[config.mk]
export PLATFORM = asap7
export DESIGN_NAME = uart_rx_deserializer
export DESIGN_NICKNAME = d
export VERILOG_FILES = /design/src/rtl/uart_rx_pkg.sv /design/src/rtl/uart_baud_tick_gen.sv /design/src/rtl/uart_rx_deserializer.sv
export SDC_FILE = /design/constraint.sdc
export NUM_CORES = 1
export LEC_CHECK = 0
export BUFFER_PORTS_ARGS = -buffer_cell BUFx4_ASAP7_75t_R
export CORE_ASPECT_RATIO = 0.8
export CORE_UTILIZATION = 50
export CORNER = WC
export CTS_CLUSTER_SIZE = 16
export DETAILED_ROUTE_END_ITERATION = 8
export GPL_ROUTABILITY_DRIVEN = 0
export PLACE_DENSITY = 0.68
export SLEW_MARGIN = 20
export SYNTH_ARGS = -nofsm -noshare
export SYNTH_HDL_FRONTEND = slang
export SYNTH_SLANG_ARGS = --single-unit
[constraint.sdc]
# times in ps, capacitances in fF
create_clock -name clk -period 1330 [get_ports clk]
set_input_delay 66.5 -clock clk [delete_from_list [all_inputs] [get_ports clk]]
set_output_delay 66.5 -clock clk [all_outputs]
set_load 1 [all_outputs]
[src/rtl/uart_rx_pkg.sv]
// Shared types and helpers for the UART receive path.
// Holds the receiver state encoding, the default oversample ratio and the parity helper.
package uart_rx_pkg;

  typedef enum logic [2:0] {
    IDLE   = 3'd0,
    START  = 3'd1,
    DATA   = 3'd2,
    PARITY = 3'd3,
    STOP   = 3'd4
  } rx_state_e;

  localparam int DEFAULT_OVERSAMPLE = 16;
  localparam int MAX_DATA_WIDTH     = 8;

  // Expected parity bit for a word: even parity when odd=0, odd parity when odd=1.
  function automatic logic parity_bit(input logic [MAX_DATA_WIDTH-1:0] data,
                                      input logic                      odd);
    return (^data) ^ odd;
  endfunction

endpackage

[src/rtl/uart_baud_tick_gen.sv]
// Oversample tick generator: one-cycle tick every max(div_i,1) clocks while enabled.
// clr_i restarts the count so the first tick lands a full period after a start edge.
module uart_baud_tick_gen #(
  parameter int DIV_WIDTH = 16
) (
  input  logic                 clk,
  input  logic                 rst_n,
  input  logic                 en_i,
  input  logic                 clr_i,
  input  logic [DIV_WIDTH-1:0] div_i,
  output logic                 tick_o
);

  logic [DIV_WIDTH-1:0] last_s;
  logic [DIV_WIDTH-1:0] cnt_d;
  logic [DIV_WIDTH-1:0] cnt_q;

  // Terminal count (div of zero behaves as one) and next count value.
  always_comb begin
    cnt_d = cnt_q;
    if (div_i == {DIV_WIDTH{1'b0}}) begin
      last_s = {DIV_WIDTH{1'b0}};
    end else begin
      last_s = div_i - {{(DIV_WIDTH-1){1'b0}}, 1'b1};
    end
    if (clr_i) begin
      cnt_d = {DIV_WIDTH{1'b0}};
    end else if (en_i) begin
      if (cnt_q >= last_s) begin
        cnt_d = {DIV_WIDTH{1'b0}};
      end else begin
        cnt_d = cnt_q + {{(DIV_WIDTH-1){1'b0}}, 1'b1};
      end
    end else begin
      cnt_d = {DIV_WIDTH{1'b0}};
    end
  end

  // Count register.
  always_ff @(posedge clk) begin
    if (!rst_n) begin
      cnt_q <= {DIV_WIDTH{1'b0}};
    end else begin
      cnt_q <= cnt_d;
    end
  end

  assign tick_o = en_i && !clr_i && (cnt_q == last_s);

endmodule

[src/rtl/uart_rx_deserializer.sv]
// UART receiver: synchronizes the line, oversamples each bit at its centre and rebuilds
// start/data/parity/stop frames, delivering words with flags over a valid/ready port.
module uart_rx_deserializer
  import uart_rx_pkg::*;
#(
  parameter int DATA_WIDTH = 8,
  parameter int OVERSAMPLE = DEFAULT_OVERSAMPLE,
  parameter int DIV_WIDTH  = 16
) (
  input  logic                  clk,
  input  logic                  rst_n,
  input  logic [DIV_WIDTH-1:0]  baud_div,
  input  logic                  parity_en,
  input  logic                  parity_odd,
  input  logic                  rx_in,
  output logic [DATA_WIDTH-1:0] rx_data,
  output logic                  rx_valid,
  input  logic                  rx_ready,
  output logic                  parity_err,
  output logic                  frame_err,
  output logic                  overrun_err,
  output logic                  busy
);

  localparam int SMP_W = $clog2(OVERSAMPLE);
  localparam int IDX_W = $clog2(DATA_WIDTH);
  localparam logic [SMP_W-1:0] HALF_LAST = SMP_W'(OVERSAMPLE / 2 - 1);
  localparam logic [SMP_W-1:0] FULL_LAST = SMP_W'(OVERSAMPLE - 1);
  localparam logic [IDX_W-1:0] IDX_LAST  = IDX_W'(DATA_WIDTH - 1);

  logic                  sync1_q;
  logic                  sync2_q;
  logic                  rx_s;
  logic                  tick_s;
  logic                  tick_en_s;
  logic                  start_det_s;

  rx_state_e             state_q;
  logic                  armed_q;
  logic [SMP_W-1:0]      smp_cnt_q;
  logic [IDX_W-1:0]      bit_idx_q;
  logic [DATA_WIDTH-1:0] shift_q;
  logic [DIV_WIDTH-1:0]  div_q;
  logic                  par_en_q;
  logic                  par_odd_q;
  logic                  par_err_q;
  logic                  busy_q;
  logic                  load_q;
  logic [DATA_WIDTH-1:0] ld_data_q;
  logic                  ld_perr_q;
  logic                  ld_ferr_q;

  logic [DATA_WIDTH-1:0] rx_data_q;
  logic                  rx_valid_q;
  logic                  parity_err_q;
  logic                  frame_err_q;
  logic                  overrun_q;

  // Two-flop synchronizer; resets to the idle (high) line level.
  always_ff @(posedge clk) begin
    if (!rst_n) begin
      sync1_q <= 1'b1;
      sync2_q <= 1'b1;
    end else begin
      sync1_q <= rx_in;
      sync2_q <= sync1_q;
    end
  end

  assign rx_s        = sync2_q;
  assign tick_en_s   = (state_q != IDLE);
  assign start_det_s = (state_q == IDLE) && armed_q && !rx_s;

  uart_baud_tick_gen #(
    .DIV_WIDTH (DIV_WIDTH)
  ) u_tick_gen (
    .clk    (clk),
    .rst_n  (rst_n),
    .en_i   (tick_en_s),
    .clr_i  (start_det_s),
    .div_i  (div_q),
    .tick_o (tick_s)
  );

  // Frame FSM: start qualification, mid-bit sampling, parity/stop checks, load request.
  always_ff @(posedge clk) begin
    if (!rst_n) begin
      state_q   <= IDLE;
      armed_q   <= 1'b0;
      smp_cnt_q <= {SMP_W{1'b0}};
      bit_idx_q <= {IDX_W{1'b0}};
      shift_q   <= {DATA_WIDTH{1'b0}};
      div_q     <= {DIV_WIDTH{1'b0}};
      par_en_q  <= 1'b0;
      par_odd_q <= 1'b0;
      par_err_q <= 1'b0;
      busy_q    <= 1'b0;
      load_q    <= 1'b0;
      ld_data_q <= {DATA_WIDTH{1'b0}};
      ld_perr_q <= 1'b0;
      ld_ferr_q <= 1'b0;
    end else begin
      load_q <= 1'b0;
      case (state_q)
        IDLE: begin
          armed_q <= rx_s;
          if (start_det_s) begin
            state_q   <= START;
            busy_q    <= 1'b1;
            smp_cnt_q <= {SMP_W{1'b0}};
            bit_idx_q <= {IDX_W{1'b0}};
            div_q     <= baud_div;
            par_en_q  <= parity_en;
            par_odd_q <= parity_odd;
            par_err_q <= 1'b0;
          end
        end
        START: begin
          if (tick_s) begin
            if (smp_cnt_q == HALF_LAST) begin
              smp_cnt_q <= {SMP_W{1'b0}};
              if (rx_s) begin
                state_q <= IDLE;
                busy_q  <= 1'b0;
                armed_q <= 1'b1;
              end else begin
                state_q   <= DATA;
                bit_idx_q <= {IDX_W{1'b0}};
              end
            end else begin
              smp_cnt_q <= smp_cnt_q + SMP_W'(1);
            end
          end
        end
        DATA: begin
          if (tick_s) begin
            if (smp_cnt_q == FULL_LAST) begin
              smp_cnt_q <= {SMP_W{1'b0}};
              shift_q   <= {rx_s, shift_q[DATA_WIDTH-1:1]};
              if (bit_idx_q == IDX_LAST) begin
                state_q <= par_en_q ? PARITY : STOP;
              end else begin
                bit_idx_q <= bit_idx_q + IDX_W'(1);
              end
            end else begin
              smp_cnt_q <= smp_cnt_q + SMP_W'(1);
            end
          end
        end
        PARITY: begin
          if (tick_s) begin
            if (smp_cnt_q == FULL_LAST) begin
              smp_cnt_q <= {SMP_W{1'b0}};
              par_err_q <= (rx_s != parity_bit(MAX_DATA_WIDTH'(shift_q), par_odd_q));
              state_q   <= STOP;
            end else begin
              smp_cnt_q <= smp_cnt_q + SMP_W'(1);
            end
          end
        end
        STOP: begin
          if (tick_s) begin
            if (smp_cnt_q == FULL_LAST) begin
              // A low stop leaves IDLE disarmed until the line is seen high again.
              smp_cnt_q <= {SMP_W{1'b0}};
              load_q    <= 1'b1;
              ld_data_q <= shift_q;
              ld_perr_q <= par_err_q;
              ld_ferr_q <= !rx_s;
              state_q   <= IDLE;
              busy_q    <= 1'b0;
              armed_q   <= 1'b0;
            end else begin
              smp_cnt_q <= smp_cnt_q + SMP_W'(1);
            end
          end
        end
        default: begin
          state_q <= IDLE;
          busy_q  <= 1'b0;
          armed_q <= 1'b0;
        end
      endcase
    end
  end

  // Output holding register: load, overrun drop, and valid/ready handshake.
  always_ff @(posedge clk) begin
    if (!rst_n) begin
      rx_data_q    <= {DATA_WIDTH{1'b0}};
      rx_valid_q   <= 1'b0;
      parity_err_q <= 1'b0;
      frame_err_q  <= 1'b0;
      overrun_q    <= 1'b0;
    end else begin
      overrun_q <= 1'b0;
      if (load_q) begin
        if (rx_valid_q && !rx_ready) begin
          overrun_q <= 1'b1;
        end else begin
          rx_data_q    <= ld_data_q;
          parity_err_q <= ld_perr_q;
          frame_err_q  <= ld_ferr_q;
          rx_valid_q   <= 1'b1;
        end
      end else if (rx_valid_q && rx_ready) begin
        rx_valid_q <= 1'b0;
      end else begin
        rx_valid_q <= rx_valid_q;
      end
    end
  end

  assign rx_data     = rx_data_q;
  assign rx_valid    = rx_valid_q;
  assign parity_err  = parity_err_q;
  assign frame_err   = frame_err_q;
  assign overrun_err = overrun_q;
  assign busy        = busy_q;

endmodule

# Yosys cells after proc, flatten, opt, wreduce, memory -nomap -nowiden
# Cells that the tools add are included.
# W data, S select, Z words.
# totals
register_bits	80
inputBits	22
out_inout_bits	13
word_cells	137
# classes
n_bitwise	5
n_lt_le_gt_ge	1
reduce_logical	33
eq_ne	24
mux	48
addsub	4
# ops
operator	n
$mux W3	18
$ne A2 B2 Y1 const B	13
$mux W4	5
$mux W1	17
$add A16 B1 Y16 const B	1
$eq A16 B16 Y1	1
$ge A16 B16 Y1	1
$logic_not A16 Y1	1
$mux W16	1
$sub A16 B1 Y16 const B	1
$pmux W3 S5	1
$pmux W4 S3	1
$reduce_and A10 Y1	1
$pmux W3 S3	1
$reduce_and A3 Y1	3
$reduce_bool A3 Y1	3
$pmux W1 S4	2
$reduce_and A2 Y1	4
$reduce_and A4 Y1	2
$reduce_and A8 Y1	1
$reduce_xor A8 Y1	1
$reduce_and A7 Y1	1
$eq A3 B2 Y1 const B	2
$eq A3 B3 Y1 const B	2
other kinds (19)	31

# Longest topological paths before layout
# Gate-level depths: netlist (run 1).
# logic_depth
ltp_word	8
ltp_mapped	16
ltp_nobuf	9

# Modules after synthesis
# From an unflattened synthesis (run 1), not the netlist that was laid out.
# unflattened
hier_cells	574
area_unflattened_um2	71.180
# by_module_without_submodules
mod	area_each_um2	instances	cells_each	seq_area_each_um2
uart_rx_deserializer	47.472	1	387	18.662
uart_baud_tick_gen	23.707	1	187	4.666

# Worst setup path after synthesis (run 1)
# Ideal clock, no wire load.
# synth_timing
kind	reg-to-reg
startpoint	register div_q[4]
endpoint	register ld_ferr_q
t_arrival_ps	690.5
stages_incl_launch_ff	16
t_required_ps	1302.7
n_path_buf	6
setup_slack_ps	612.2
setup_ps	27.3
synth_period_minus_slack_ps	717.8
path_cell_list	DFFHQNx1 AND4x1 BUFx6f AND4x1 BUFx6f BUFx12f AOI211x1 AO21x1 OR3x1 OR3x1 BUFx6f OR4x1 BUFx6f NAND2x1 OA211x2 BUFx3
# synth_between
elab_chain_len	5
elab_cells_between_ends	6
cone_classes	add/sub: 1; eq/ne: 1; mux: 1; reduce/logical: 3
# synth_lines
item	line_no	source
start: declaration	uart_rx_deserializer.sv:43	logic [DIV_WIDTH-1:0] div_q;
start signal: assignment	uart_rx_deserializer.sv:93	div_q <= {DIV_WIDTH{1'b0}};
start signal: assignment	uart_rx_deserializer.sv:112	div_q <= baud_div;
$sub A16 B1 Y16 or $logic_not A16 Y1 (tied branches)	uart_baud_tick_gen.sv:24, uart_baud_tick_gen.sv:21	
$mux W16 *	uart_baud_tick_gen.sv:21	if (div_i == {DIV_WIDTH{1'b0}}) begin
$eq A16 B16 Y1 *	uart_baud_tick_gen.sv:48	assign tick_o = en_i && !clr_i && (cnt_q == last_s);
$logic_and A1 B1 Y1 *	uart_baud_tick_gen.sv:48	
$reduce_and A3 Y1 (no source line) *	n/a	
end signal: assignment	uart_rx_deserializer.sv:169	ld_ferr_q <= !rx_s;
end: declaration	uart_rx_deserializer.sv:51	logic ld_ferr_q;
# Every way passes the cells marked *; elsewhere a longest branch is shown, timed or not.
# A chain may end at the register's enable or synchronous reset.

# Worst setup path after layout (run 1)
# layout_timing
startpoint	register div_q[5]
endpoint	register ld_data_q[2]
# layout_between
elab_chain_len	5
elab_cells_between_ends	6
cone_classes	add/sub: 1; eq/ne: 1; mux: 1; reduce/logical: 3
# layout_lines
item	line_no	source
$sub A16 B1 Y16 or $logic_not A16 Y1 (tied branches)	uart_baud_tick_gen.sv:24, uart_baud_tick_gen.sv:21	
$mux W16 *	uart_baud_tick_gen.sv:21	
$eq A16 B16 Y1 *	uart_baud_tick_gen.sv:48	
$logic_and A1 B1 Y1 *	uart_baud_tick_gen.sv:48	
$reduce_and A3 Y1 (no source line) *	n/a	
end signal: assignment	uart_rx_deserializer.sv:99	ld_data_q <= {DATA_WIDTH{1'b0}};
end signal: assignment	uart_rx_deserializer.sv:167	ld_data_q <= shift_q;
end: declaration	uart_rx_deserializer.sv:49	logic [DATA_WIDTH-1:0] ld_data_q;
# Marked as above.

==> summary.md, run 1 <==
| Metric | Value |
|---|---|
| Status | `finished, final reports clean` |
| Seq/Total Area, Yosys | `between 30% and 40%` |
| Chip height | `roughly 13 um` |
| # port buffers | `34` |
| Critical R2R Launch | `div_q[5]$_SDFFE_PN0P_` |
| Most common flop cell mapped by yosys | `DFFHQNx1` |
| Clock tree sinks | `80` |
| Post-Syn Nets | `605` |
| Static Leak | `1030 nW` |
| DR pass1 iterations | `4` |
| Worst-path clk slew | `about 38 ps` |
| Overall Power | `0.150 mW` |
| Initial Util | `roughly half` |
| Layout Cells excl Fill | `641` |
| Critical path launch point | `div_q[5]$_SDFFE_PN0P_` |
| Worst-path fanout max | `16` |
| All-Layer GR Usage | `7.75%` |
| Tmin final | `~970 ps` |
| Hold slack final | `14.8 ps` |
| Root Driver | `BUFx4` |
| Site row count | `39` |
| CTS Buf Count | `9` |
| Worst-case clock buffer depth | `2` |
| Startpoint type of the worst setup path | `register` |
| Skew final | `7.38 ps` |
| Pwr/cell area | `2040 nW/um^2` |
| Post-Route Setup TNS | `0 ps` |
| First-pass GRT wire length | `1960 um` |
| Yosys top cell area share | `32.5%` |
| Top cells by area, synth | `DFFHQNx1, OA211x2, NAND2x1` |
| Area of the core | `approximately 140 um^2` |
| DR iter-0 viols | `136` |
| Required time of the worst setup path | `1406 ps` |
| Per-cell routed wire length | `1.87 um` |
| Post-cts gate resize count | `0` |
| Remaining Overflow, GRT | `0` |
| Flop-to-flop setup slack | `~360 ps` |
| Placed Cells incl. Taps | `~620` |
| Mapped Area | `71.7 um^2` |
| Cts hold-fix bufs | `0` |
| Worst setup endpoint | `ld_data_q[2]$_SDFFE_PN0P_` |
| Worst slew pin tran | `234 ps` |
| Max-slew violation count | `0` |
| Worst Reg-to-Reg Cells | `11` |
| Mapped Cells | `583` |
| Worst EP arrival | `~1000 ps` |
| ANT nets after route | `0` |
| Distinct cells, synth | `40` |
| Commonest cells in the netlist | `DFFHQNx1, NAND2x1, INVx1` |
| Fin crit share | `between 70% and 80%` |
| Nets | `just under 600` |
| Placed wire-length estimate | `887 um` |
| Ys Warns | `1` |
| Hold Vio Cnt, Final | `0` |
| Worst R2R End | `ld_data_q[2]$_SDFFE_PN0P_` |
| CTS tree | `done` |
| WL final | `about 1200 um` |
| Mean area per synthesized cell | `~0.12 um^2` |
| Post-synth ARST share | `0%` |
| Setup Fix Bufs, Post-CTS | `0` |
| Die width | `15.4 um` |
| H-tree Lvls | `3` |
| CP Capture Type | `register` |
| Final setup vio count | `0` |
| Filler cells | `746` |
| RSZ-0062 raised after global routing | `false` |
| WS Path Type | `reg -> reg` |
| Yosys reg bits | `80` |
| Max-slew headroom | `27.0%` |
| Via count | `approximately 4.7k` |
| Worst vdd ir | `0.810 mV` |
| Fmax | `between 1 and 1.5 GHz` |
| Fraction of layout cells with a size suffix above 1 | `just under 40%` |
| Area delta synth->final | `2.60%` |
| Hold WC Path Type | `in -> reg` |
| Clock latency on the worst-skew pair | `97 ps` |
| Post-DR vias/cell | `7.30` |
| Largest net degree at the start of global routing | `71` |
| Die Area | `roughly 200 um^2` |
| Ant. Diodes | `0` |
| DRC viols | `0` |
| I/O Pins | `35` |
| Most common cell in the synthesized netlist | `DFFHQNx1` |
| Maximum Capacitance Violations | `0` |
| Top cell type by total area after synthesis | `DFFHQNx1` |
| Vias in the first global route | `4146` |
placed cells by master (no fill, tap or decap), types with 8 or more instances in the layout:
cell type,Yosys,final
NAND2x1,56,56
OR3x1,23,23
INVx1,55,55
OR2x2,25,25
XNOR2x2,17,17
BUFx4,0,43
AND4x1,10,10
AND2x2,33,33
OA21x2,17,17
AND3x1,31,31
NOR2x1,16,16
DFFHQNx1,80,80
AOI21x1,8,8
AO21x1,21,21
OA211x2,48,48
cell families after synthesis:
kind of cell / count (synthesis) / synth area share [%]
buf+inv: 127 / 11.8
xor+xnor: 23 / 5.14
simple gates: 219 / 28.3
compound gates: 134 / 22.2
flops: 80 / 32.5
worst max-delay path, stage by stage (launching register included):
cell	delay [ps]
DFFHQNx1	122
AND4x1	119
AND4x1	162
AO21x1	58
XNOR2x2	54
OR5x1	72
OR3x1	98
OR4x1	107
BUFx6f	50
BUFx3	39
NAND2x1	19
OA211x2	41
where the power goes:
group | total [mW] | leakage [nW] | internal (mW) | switching [mW]
Sequential | 0.0610 | 204 | 0.0585 | 0.00230
Clock | 0.0356 | 28.5 | 0.0148 | 0.0208
Combinational | 0.0535 | 798 | 0.0245 | 0.0282
layer usage:
layer  wire length (um)  track usage [%]
M7                    0                0
M6                    0                0
M5                   19             1.89
M4                   99             3.10
M3                  499             12.4
M2                  582             21.2
worst min path at each step:
stage,from,end,cells after the start
global route,rx_in,sync1_q$_SDFF_PN1_,2
CTS,rx_in,sync1_q$_SDFF_PN1_,2
global placement,sync1_q$_SDFF_PN1_,rx_s$_SDFF_PN1_,1
detailed placement,sync1_q$_SDFF_PN1_,rx_s$_SDFF_PN1_,1
finish,rx_in,sync1_q$_SDFF_PN1_,2
floorplan,sync1_q$_SDFF_PN1_,rx_s$_SDFF_PN1_,1
final cells by class:
class	instances	area, um^2	area share (%)
multi-input cells	376	39.9	54.2
well taps	78	2.27	3.09
inverters	55	2.41	3.27
repair buffers	37	3.78	5.13
flip-flops and latches	80	23.3	31.7
clock inverters	4	0.642	0.872
clock buffers	11	1.24	1.68
metrics by stage:
| step | util [%] | worst slack [ps] | area (um^2) |
|---|---|---|---|
| after CTS | 52.2 | 373 | 73.3 |
| after floorplan | - | 612 | 71.7 |
| final | 52.4 | 363 | 73.6 |
| after global routing | 52.4 | 330 | 73.6 |
| after global placement | 50.9 | 399 | 71.5 |
| after detailed placement | 50.9 | 378 | 71.5 |
state kept, by name, indices dropped and copies added, names as in the netlist, 3 cells and up:
name              count
bit_idx_q             3
div_q                16
ld_data_q             8
rx_data               8
shift_q               8
smp_cnt_q             4
state_q               3
u_tick_gen.cnt_q     16
(Power assumes the default switching activity.)
==> inputs of run 2 (changes only) <==
Settings changed: ABC_AREA from default to 1, PLACE_DENSITY 0.68 to 0.67.
Clock period 1330 ps to 960 ps, I/O delays scaled along.
==> summary.md, run 2 <==
| Metric | Value |
|---|---|
| Area delta synth->final | `8.05%` |
| Flop pwr share | `27.6%` |
| Remaining Overflow, GRT | `0` |
| Top flop regs | `div_q: 16 flops, u_tick_gen.cnt_q: 16 flops` |
| Yosys top cell area share | `26.8%` |
| Cts hold-fix bufs | `13` |
| I/O Pins | `35` |
| Post-synth ARST share | `0%` |
| Seq/Total Area, Yosys | `26.8%` |
| Worst setup endpoint | `ld_ferr_q$_SDFFE_PN0P_` |
| Die width | `roughly 17 um` |
| Fraction of layout cells with a size suffix above 1 | `37.4%` |
| Reg area | `23.3 um^2` |
| Chip height | `13.8 um` |
| Status | `finished, final reports clean` |
| Switching Share | `46.1%` |
| CP Capture Type | `register` |
| Hold Vio Cnt, Final | `0` |
| Slowest CP cell | `DFFHQNx1` |
| Vias in the first global route | `4813` |
| Ant. Diodes | `0` |
| Site row count | `between 40 and 50` |
| Max-slew violation count | `0` |
| ANT nets after route | `0` |
| Required time of the worst setup path | `1036 ps` |
| WL final | `1380 um` |
| Critical R2R Launch | `div_q[0]$_SDFFE_PN0P_` |
| Top cells by area, synth | `DFFHQNx1, OAI21x1, XOR2x2` |
| Mapped Area | `86.9 um^2` |
| Sw Pwr | `between 0.1 and 0.15 mW` |
| Commonest cells in the netlist | `INVx1, DFFHQNx1, NAND2x1` |
| WS Path Type | `reg -> reg` |
| Int Pwr | `0.168 mW` |
| DRC viols | `0` |
| Pwr/cell area | `3340 nW/um^2` |
| Clock group share of total power | `15.7%` |
| Max-slew headroom | `28.7%` |
| Placed wire-length estimate | `1130 um` |
| Ys Warns | `1` |
| Worst slew pin tran | `about 230 ps` |
| Worst vdd ir | `1.66 mV` |
| Flop-to-flop setup slack | `135 ps` |
| Final setup vio count | `0` |
| Post-DR vias/cell | `6.44` |
| Die Area | `roughly 230 um^2` |
| DR pass1 iterations | `4` |
| Comb power frac | `~57%` |
| Area of the core | `171 um^2` |
| Worst EP arrival | `901 ps` |
| Beginning of the worst hold path | `baud_div[0]` |
| Mapped Cells | `664` |
| Most frequent CP cell | `NOR2x2` |
| Distinct cells, synth | `39` |
| Worst-case clock buffer depth | `2` |
| Most frequent cells in the layout | `INVx1, DFFHQNx1, NAND2x1, OAI21x1, NOR2x1` |
| First-pass GRT wire length | `about 2300 um` |
| # port buffers | `34` |
| Initial Util | `51.0%` |
| H-tree Lvls | `3` |
| Most common flop cell mapped by yosys | `DFFHQNx1` |
| Clock tree sinks | `80` |
| CTS Buf Count | `9` |
| Fin crit share | `a little under nine tenths` |
| Largest net degree at the start of global routing | `32` |
| CP cell instances | `NAND2x2, NOR2x2, NAND2x2, NOR2x2, INVx6, NAND3x1, XOR2x2, NOR2x2, NAND2x2, NOR3x2, NAND3x2, NOR2x1, NOR2x2` |
| Filler cells | `roughly 860` |
| Worst Reg-to-Reg Cells | `13` |
| Nets | `718` |
| Maximum Capacitance Violations | `0` |
| Hold slack final | `a little under 7 ps` |
| Post-Syn Nets | `686` |
| Post-Route Setup TNS | `0 ps` |
| Most common cell in the synthesized netlist | `INVx1` |
| Final worst slack | `135 ps` |
| Multi-input combinational cell area | `between 50 and 60 um^2` |
| Top cell type by total area after synthesis | `DFFHQNx1` |
| Critical path launch point | `div_q[0]$_SDFFE_PN0P_` |
| Via count | `around 5.1k` |
| Slowest Stage Delay on Critical Path | `approximately 130 ps` |
| Post-cts gate resize count | `0` |
| Worst R2R End | `ld_ferr_q$_SDFFE_PN0P_` |
| Tmin final | `825 ps` |
| Setup Fix Bufs, Post-CTS | `0` |
| All-Layer GR Usage | `roughly 7.7%` |
| Worst-path clk slew | `43 ps` |
| Yosys reg bits | `80` |
| DR iter-0 viols | `48` |
| RSZ-0062 raised after global routing | `false` |
| Root Driver | `BUFx4` |
| Per-cell routed wire length | `1.76 um` |
| CTS tree | `done` |
| Static Leak | `1190 nW` |
| Commonest non-fill, non-tap cell in the layout | `INVx1` |
| Skew final | `7.15 ps` |
| Worst-path fanout max | `20` |
| Mean area per synthesized cell | `roughly 0.13 um^2` |
| Pre-CTS WS | `137 ps` |
| Fmax | `about 1.2 GHz` |
| Clock latency on the worst-skew pair | `97 ps` |
| Startpoint type of the worst setup path | `register` |
| Hold WC Path Type | `in -> reg` |
run 2: changes by cell type in the layout (fill, tap and decap cells not counted), moves of 20 or more:
cell	before	now
NOR2x2	0	27
BUFx2	1	21
OR2x2	25	2
INVx1	55	93
OA211x2	48	17
XOR2x2	6	38
OR3x1	23	1
OAI21x1	7	60
NAND3x1	3	23
NOR2x1	16	47
run 2: cells by family (layout without fill, tap and decap cells):
group,Yosys count,after routing,share of synthesized area (%)
AOI/OAI and AO/OA,151,151,19.8
buffers and inverters,134,171,9.38
xor gates and xnor gates,43,43,7.93
adders and majority gates,3,3,0.453
DFF,80,80,26.8
and+or+nand+nor,253,253,35.6
run 2: metal layers:
layer	track usage, %	share of wire, %	up-vias	routed length [um]
M1	-	-	2161	-
M2	20.0	47	2701	656
M3	14.1	44	184	615
M4	2.26	6.7	20	92
M5	1.38	1.4	0	19
M6	0	0	0	0
M7	0	0	-	0
run 2: power groups by stage:
stage	logic, mW	registers, mW	clock network (mW)
4_1_cts	0.178	0.0866	0.0506
2_1_floorplan	0.166	0.0892	0
6_report	0.178	0.0866	0.0492
3_3_place_gp	0.174	0.0901	0
3_5_place_dp	0.177	0.0901	0
5_1_grt	0.187	0.0869	0.0527
run 2: worst min path at each step:
stage	to	cells past startpoint
6_report	div_q[0]$_SDFFE_PN0P_	2
5_1_grt	div_q[0]$_SDFFE_PN0P_	2
4_1_cts	div_q[1]$_SDFFE_PN0P_	2
3_5_place_dp	rx_s$_SDFF_PN1_	1
3_3_place_gp	rx_s$_SDFF_PN1_	1
2_1_floorplan	sync1_q$_SDFF_PN1_	1
run 2: stage by stage:
| stage | utilization (%) | cell area (um^2) | power (mW) | std cells |
|---|---|---|---|---|
| final | 55.1 | 93.9 | 0.314 | 787 |
| after global routing | 55.1 | 93.9 | 0.327 | 787 |
| after CTS | 54.7 | 93.2 | 0.316 | 781 |
| after detailed placement | 52.6 | 89.8 | 0.267 | 752 |
| after global placement | 52.4 | 89.3 | 0.264 | 750 |
| after floorplan | - | 86.9 | 0.255 | 664 |
run 2: cell type report:
cell class	instances	area share [%]
clock buffers	9	0.978
clock inverters	7	1.68
inverters	95	4.52
multi-input cells	450	59.0
flip-flops and latches	80	24.8
well taps	86	2.67
repair buffers	60	6.29
run 2: worst max-delay path, delay by kind of cell (launching register included):
family,cells,cell delay [ps]
AND/OR/NAND/NOR,11,554
flip-flops,1,128
XOR/XNOR,1,61
buffers and inverters,1,52
==> inputs of run 3 (changes only) <==
Settings changed: CORE_UTILIZATION 50 to 62, PLACE_DENSITY 0.67 to 0.81, REMOVE_ABC_BUFFERS from default to 1.
Clock period 960 ps to 866 ps, I/O delays scaled along.
==> summary.md, run 3 (same netlist as run 2, synthesis figures left out) <==
| Metric | Value |
|---|---|
| I/O Pins | `35` |
| Fraction of layout cells with a size suffix above 1 | `between 30% and 40%` |
| Beginning of the worst hold path | `rx_ready` |
| Pwr/cell area | `3820 nW/um^2` |
| Slowest CP cell | `DFFHQNx1` |
| DR pass1 iterations | `3` |
| Layout Cells excl Fill | `777` |
| Hold depth | `4` |
| Maximum Capacitance Violations | `0` |
| Final setup vio count | `0` |
| Worst R2R End | `ld_data_q[3]$_SDFFE_PN0P_` |
| Die width | `15.2 um` |
| Worst EP arrival | `928 ps` |
| Commonest non-fill, non-tap cell in the layout | `INVx1` |
| Clock latency on the worst-skew pair | `98 ps` |
| Required time of the worst setup path | `962 ps` |
| CTS Buf Count | `9` |
| Initial Util | `roughly 64%` |
| CTS tree | `done` |
| Top flop regs | `div_q: 16 flops, u_tick_gen.cnt_q: 16 flops` |
| Utilization after layout | `a little under 70%` |
| H-tree Lvls | `3` |
| Most frequent CP cell | `NOR2x2` |
| WS Path Type | `reg -> reg` |
| Slowest Stage Delay on Critical Path | `between 100 and 150 ps` |
| CP Capture Type | `register` |
| Site row count | `38` |
| Hold WC Path Type | `in -> reg` |
| ANT nets after route | `0` |
| Area of the core | `135 um^2` |
| # port buffers | `34` |
| WL final | `1360 um` |
| Placed wire-length estimate | `1050 um` |
| Worst-path clk slew | `45 ps` |
| Remaining Overflow, GRT | `0` |
| Area delta synth->final | `7.52%` |
| Flop-to-flop setup slack | `34 ps` |
| Nets | `718` |
| Worst Reg-to-Reg Cells | `13` |
| Wire length on M3 | `673 um` |
| Max-slew headroom | `36.5%` |
| Tmin final | `832 ps` |
| Per-cell routed wire length | `1.75 um` |
| CP top delay family | `simple AND/OR/NAND/NOR gates` |
| Setup Fix Bufs, Post-CTS | `0` |
| Critical R2R Launch | `div_q[0]$_SDFFE_PN0P_` |
| Hold slack final | `around 9.4 ps` |
| Hold Vio Cnt, Final | `0` |
| Number of buffer and inverter stages on the critical path | `1` |
| Hold path endpoint | `overrun_err$_SDFF_PN0_` |
| CP cell instances | `NAND2x2, NOR2x2, NAND2x2, NOR2x2, INVx6, NAND3x1, XOR2x2, NOR2x2, NAND2x2, NOR3x2, NAND3x1, AND2x4, NOR2x2` |
| Status | `finished, final reports clean` |
| Fmax | `1.20 GHz` |
| DR iter-0 viols | `between 80 and 90` |
| Clock tree sinks | `80` |
| All-Layer GR Usage | `8.88%` |
| Via count | `5276` |
| DRC viols | `0` |
| Most frequent cells in the layout | `INVx1, DFFHQNx1, NAND2x1, OAI21x1, NOR2x1` |
| Static Leak | `1200 nW` |
| Critical path launch point | `div_q[0]$_SDFFE_PN0P_` |
| Post-DR vias/cell | `6.79` |
| Skew final | `8.84 ps` |
| Die Area | `roughly 190 um^2` |
| Max-slew violation count | `0` |
| Vias in the first global route | `5034` |
| Root Driver | `BUFx4` |
| Worst vdd ir | `1.77 mV` |
| M2 wire length | `556 um` |
| First-pass GRT wire length | `2260 um` |
| Filler cells | `about 700` |
| Worst-path fanout max | `14` |
| Worst-case clock buffer depth | `2` |
| RSZ-0062 raised after global routing | `false` |
| Post-cts gate resize count | `0` |
| Largest net degree at the start of global routing | `53` |
| Chip height | `between 10 and 15 um` |
| Ant. Diodes | `0` |
| Worst slew pin tran | `approximately 200 ps` |
| Placed Cells incl. Taps | `739` |
| M4 WL | `102 um` |
| Startpoint type of the worst setup path | `register` |
| Fin crit share | `96.0%` |
run 3: cell count changes in the layout (fill, tap and decap cells not counted), sizes merged:
cell | before | now
NAND3 | 28 | 29
INV | 98 | 99
CKINVDC | 4 | 2
run 3: what timing repair did:
action | CTS | global route
endpoints found under the setup margin | 0 | 1
hold buffers | 17 | 2
hold endpoints to repair | 18 | 2
run 3: per-stage QoR:
step / power [mW] / setup slack [ps] / setup TNS (ps) / area [um^2]
after global routing: 0.370 / 4.98 / 0 / 93.4
after global placement: 0.291 / 50.8 / 0 / 88.9
final: 0.357 / 34.3 / 0 / 93.4
after CTS: 0.358 / 37.6 / 0 / 92.9
after detailed placement: 0.295 / 45.7 / 0 / 89.2
after floorplan: 0.274 / -20.1 / -38.3 / 83.0
run 3: how the worst max path moves through the flow:
stage | endpoint | slack [ps] | depth (start not counted)
2_1_floorplan | u_tick_gen.cnt_q[14]$_SDFF_PP0_ | -20 | 13
3_3_place_gp | u_tick_gen.cnt_q[0]$_SDFF_PP0_ | 51 | 13
3_5_place_dp | ld_ferr_q$_SDFFE_PN0P_ | 46 | 13
4_1_cts | ld_ferr_q$_SDFFE_PN0P_ | 38 | 13
5_1_grt | ld_data_q[7]$_SDFFE_PN0P_ | 5 | 13
6_report | ld_data_q[3]$_SDFFE_PN0P_ | 34 | 13
run 3: worst register-to-register path, stage by stage, from the launching register on:
cell and delay, ps:
DFFHQNx1 127, NAND2x2 61, NOR2x2 48, NAND2x2 77, NOR2x2 84, INVx6 53
NAND3x1 39, XOR2x2 62, NOR2x2 22, NAND2x2 25, NOR3x2 44, NAND3x1 113
AND2x4 61, NOR2x2 16
run 3: final cells by class:
cell class	count	area [um^2]	area share (%)
multi-input combinational	451	55.6	59.5
sequential	80	23.3	25.0
timing repair buffer	59	5.66	6.05
inverter	95	4.26	4.56
tap	76	2.22	2.37
clock buffer	10	1.36	1.45
clock inverter	6	1.04	1.11
run 3: power breakdown:
part           total, mW  switching [mW]  internal, mW
registers         0.0959         0.00409        0.0917
logic              0.197           0.121        0.0747
clock network     0.0640          0.0360        0.0280
run 3: metal layers:
layer | share of wire, % | track usage (%)
M2 | 41 | 21.0
M3 | 49 | 17.8
M4 | 7.5 | 2.37
M5 | 2.1 | 2.08
M6 | 0 | 0
M7 | 0 | 0
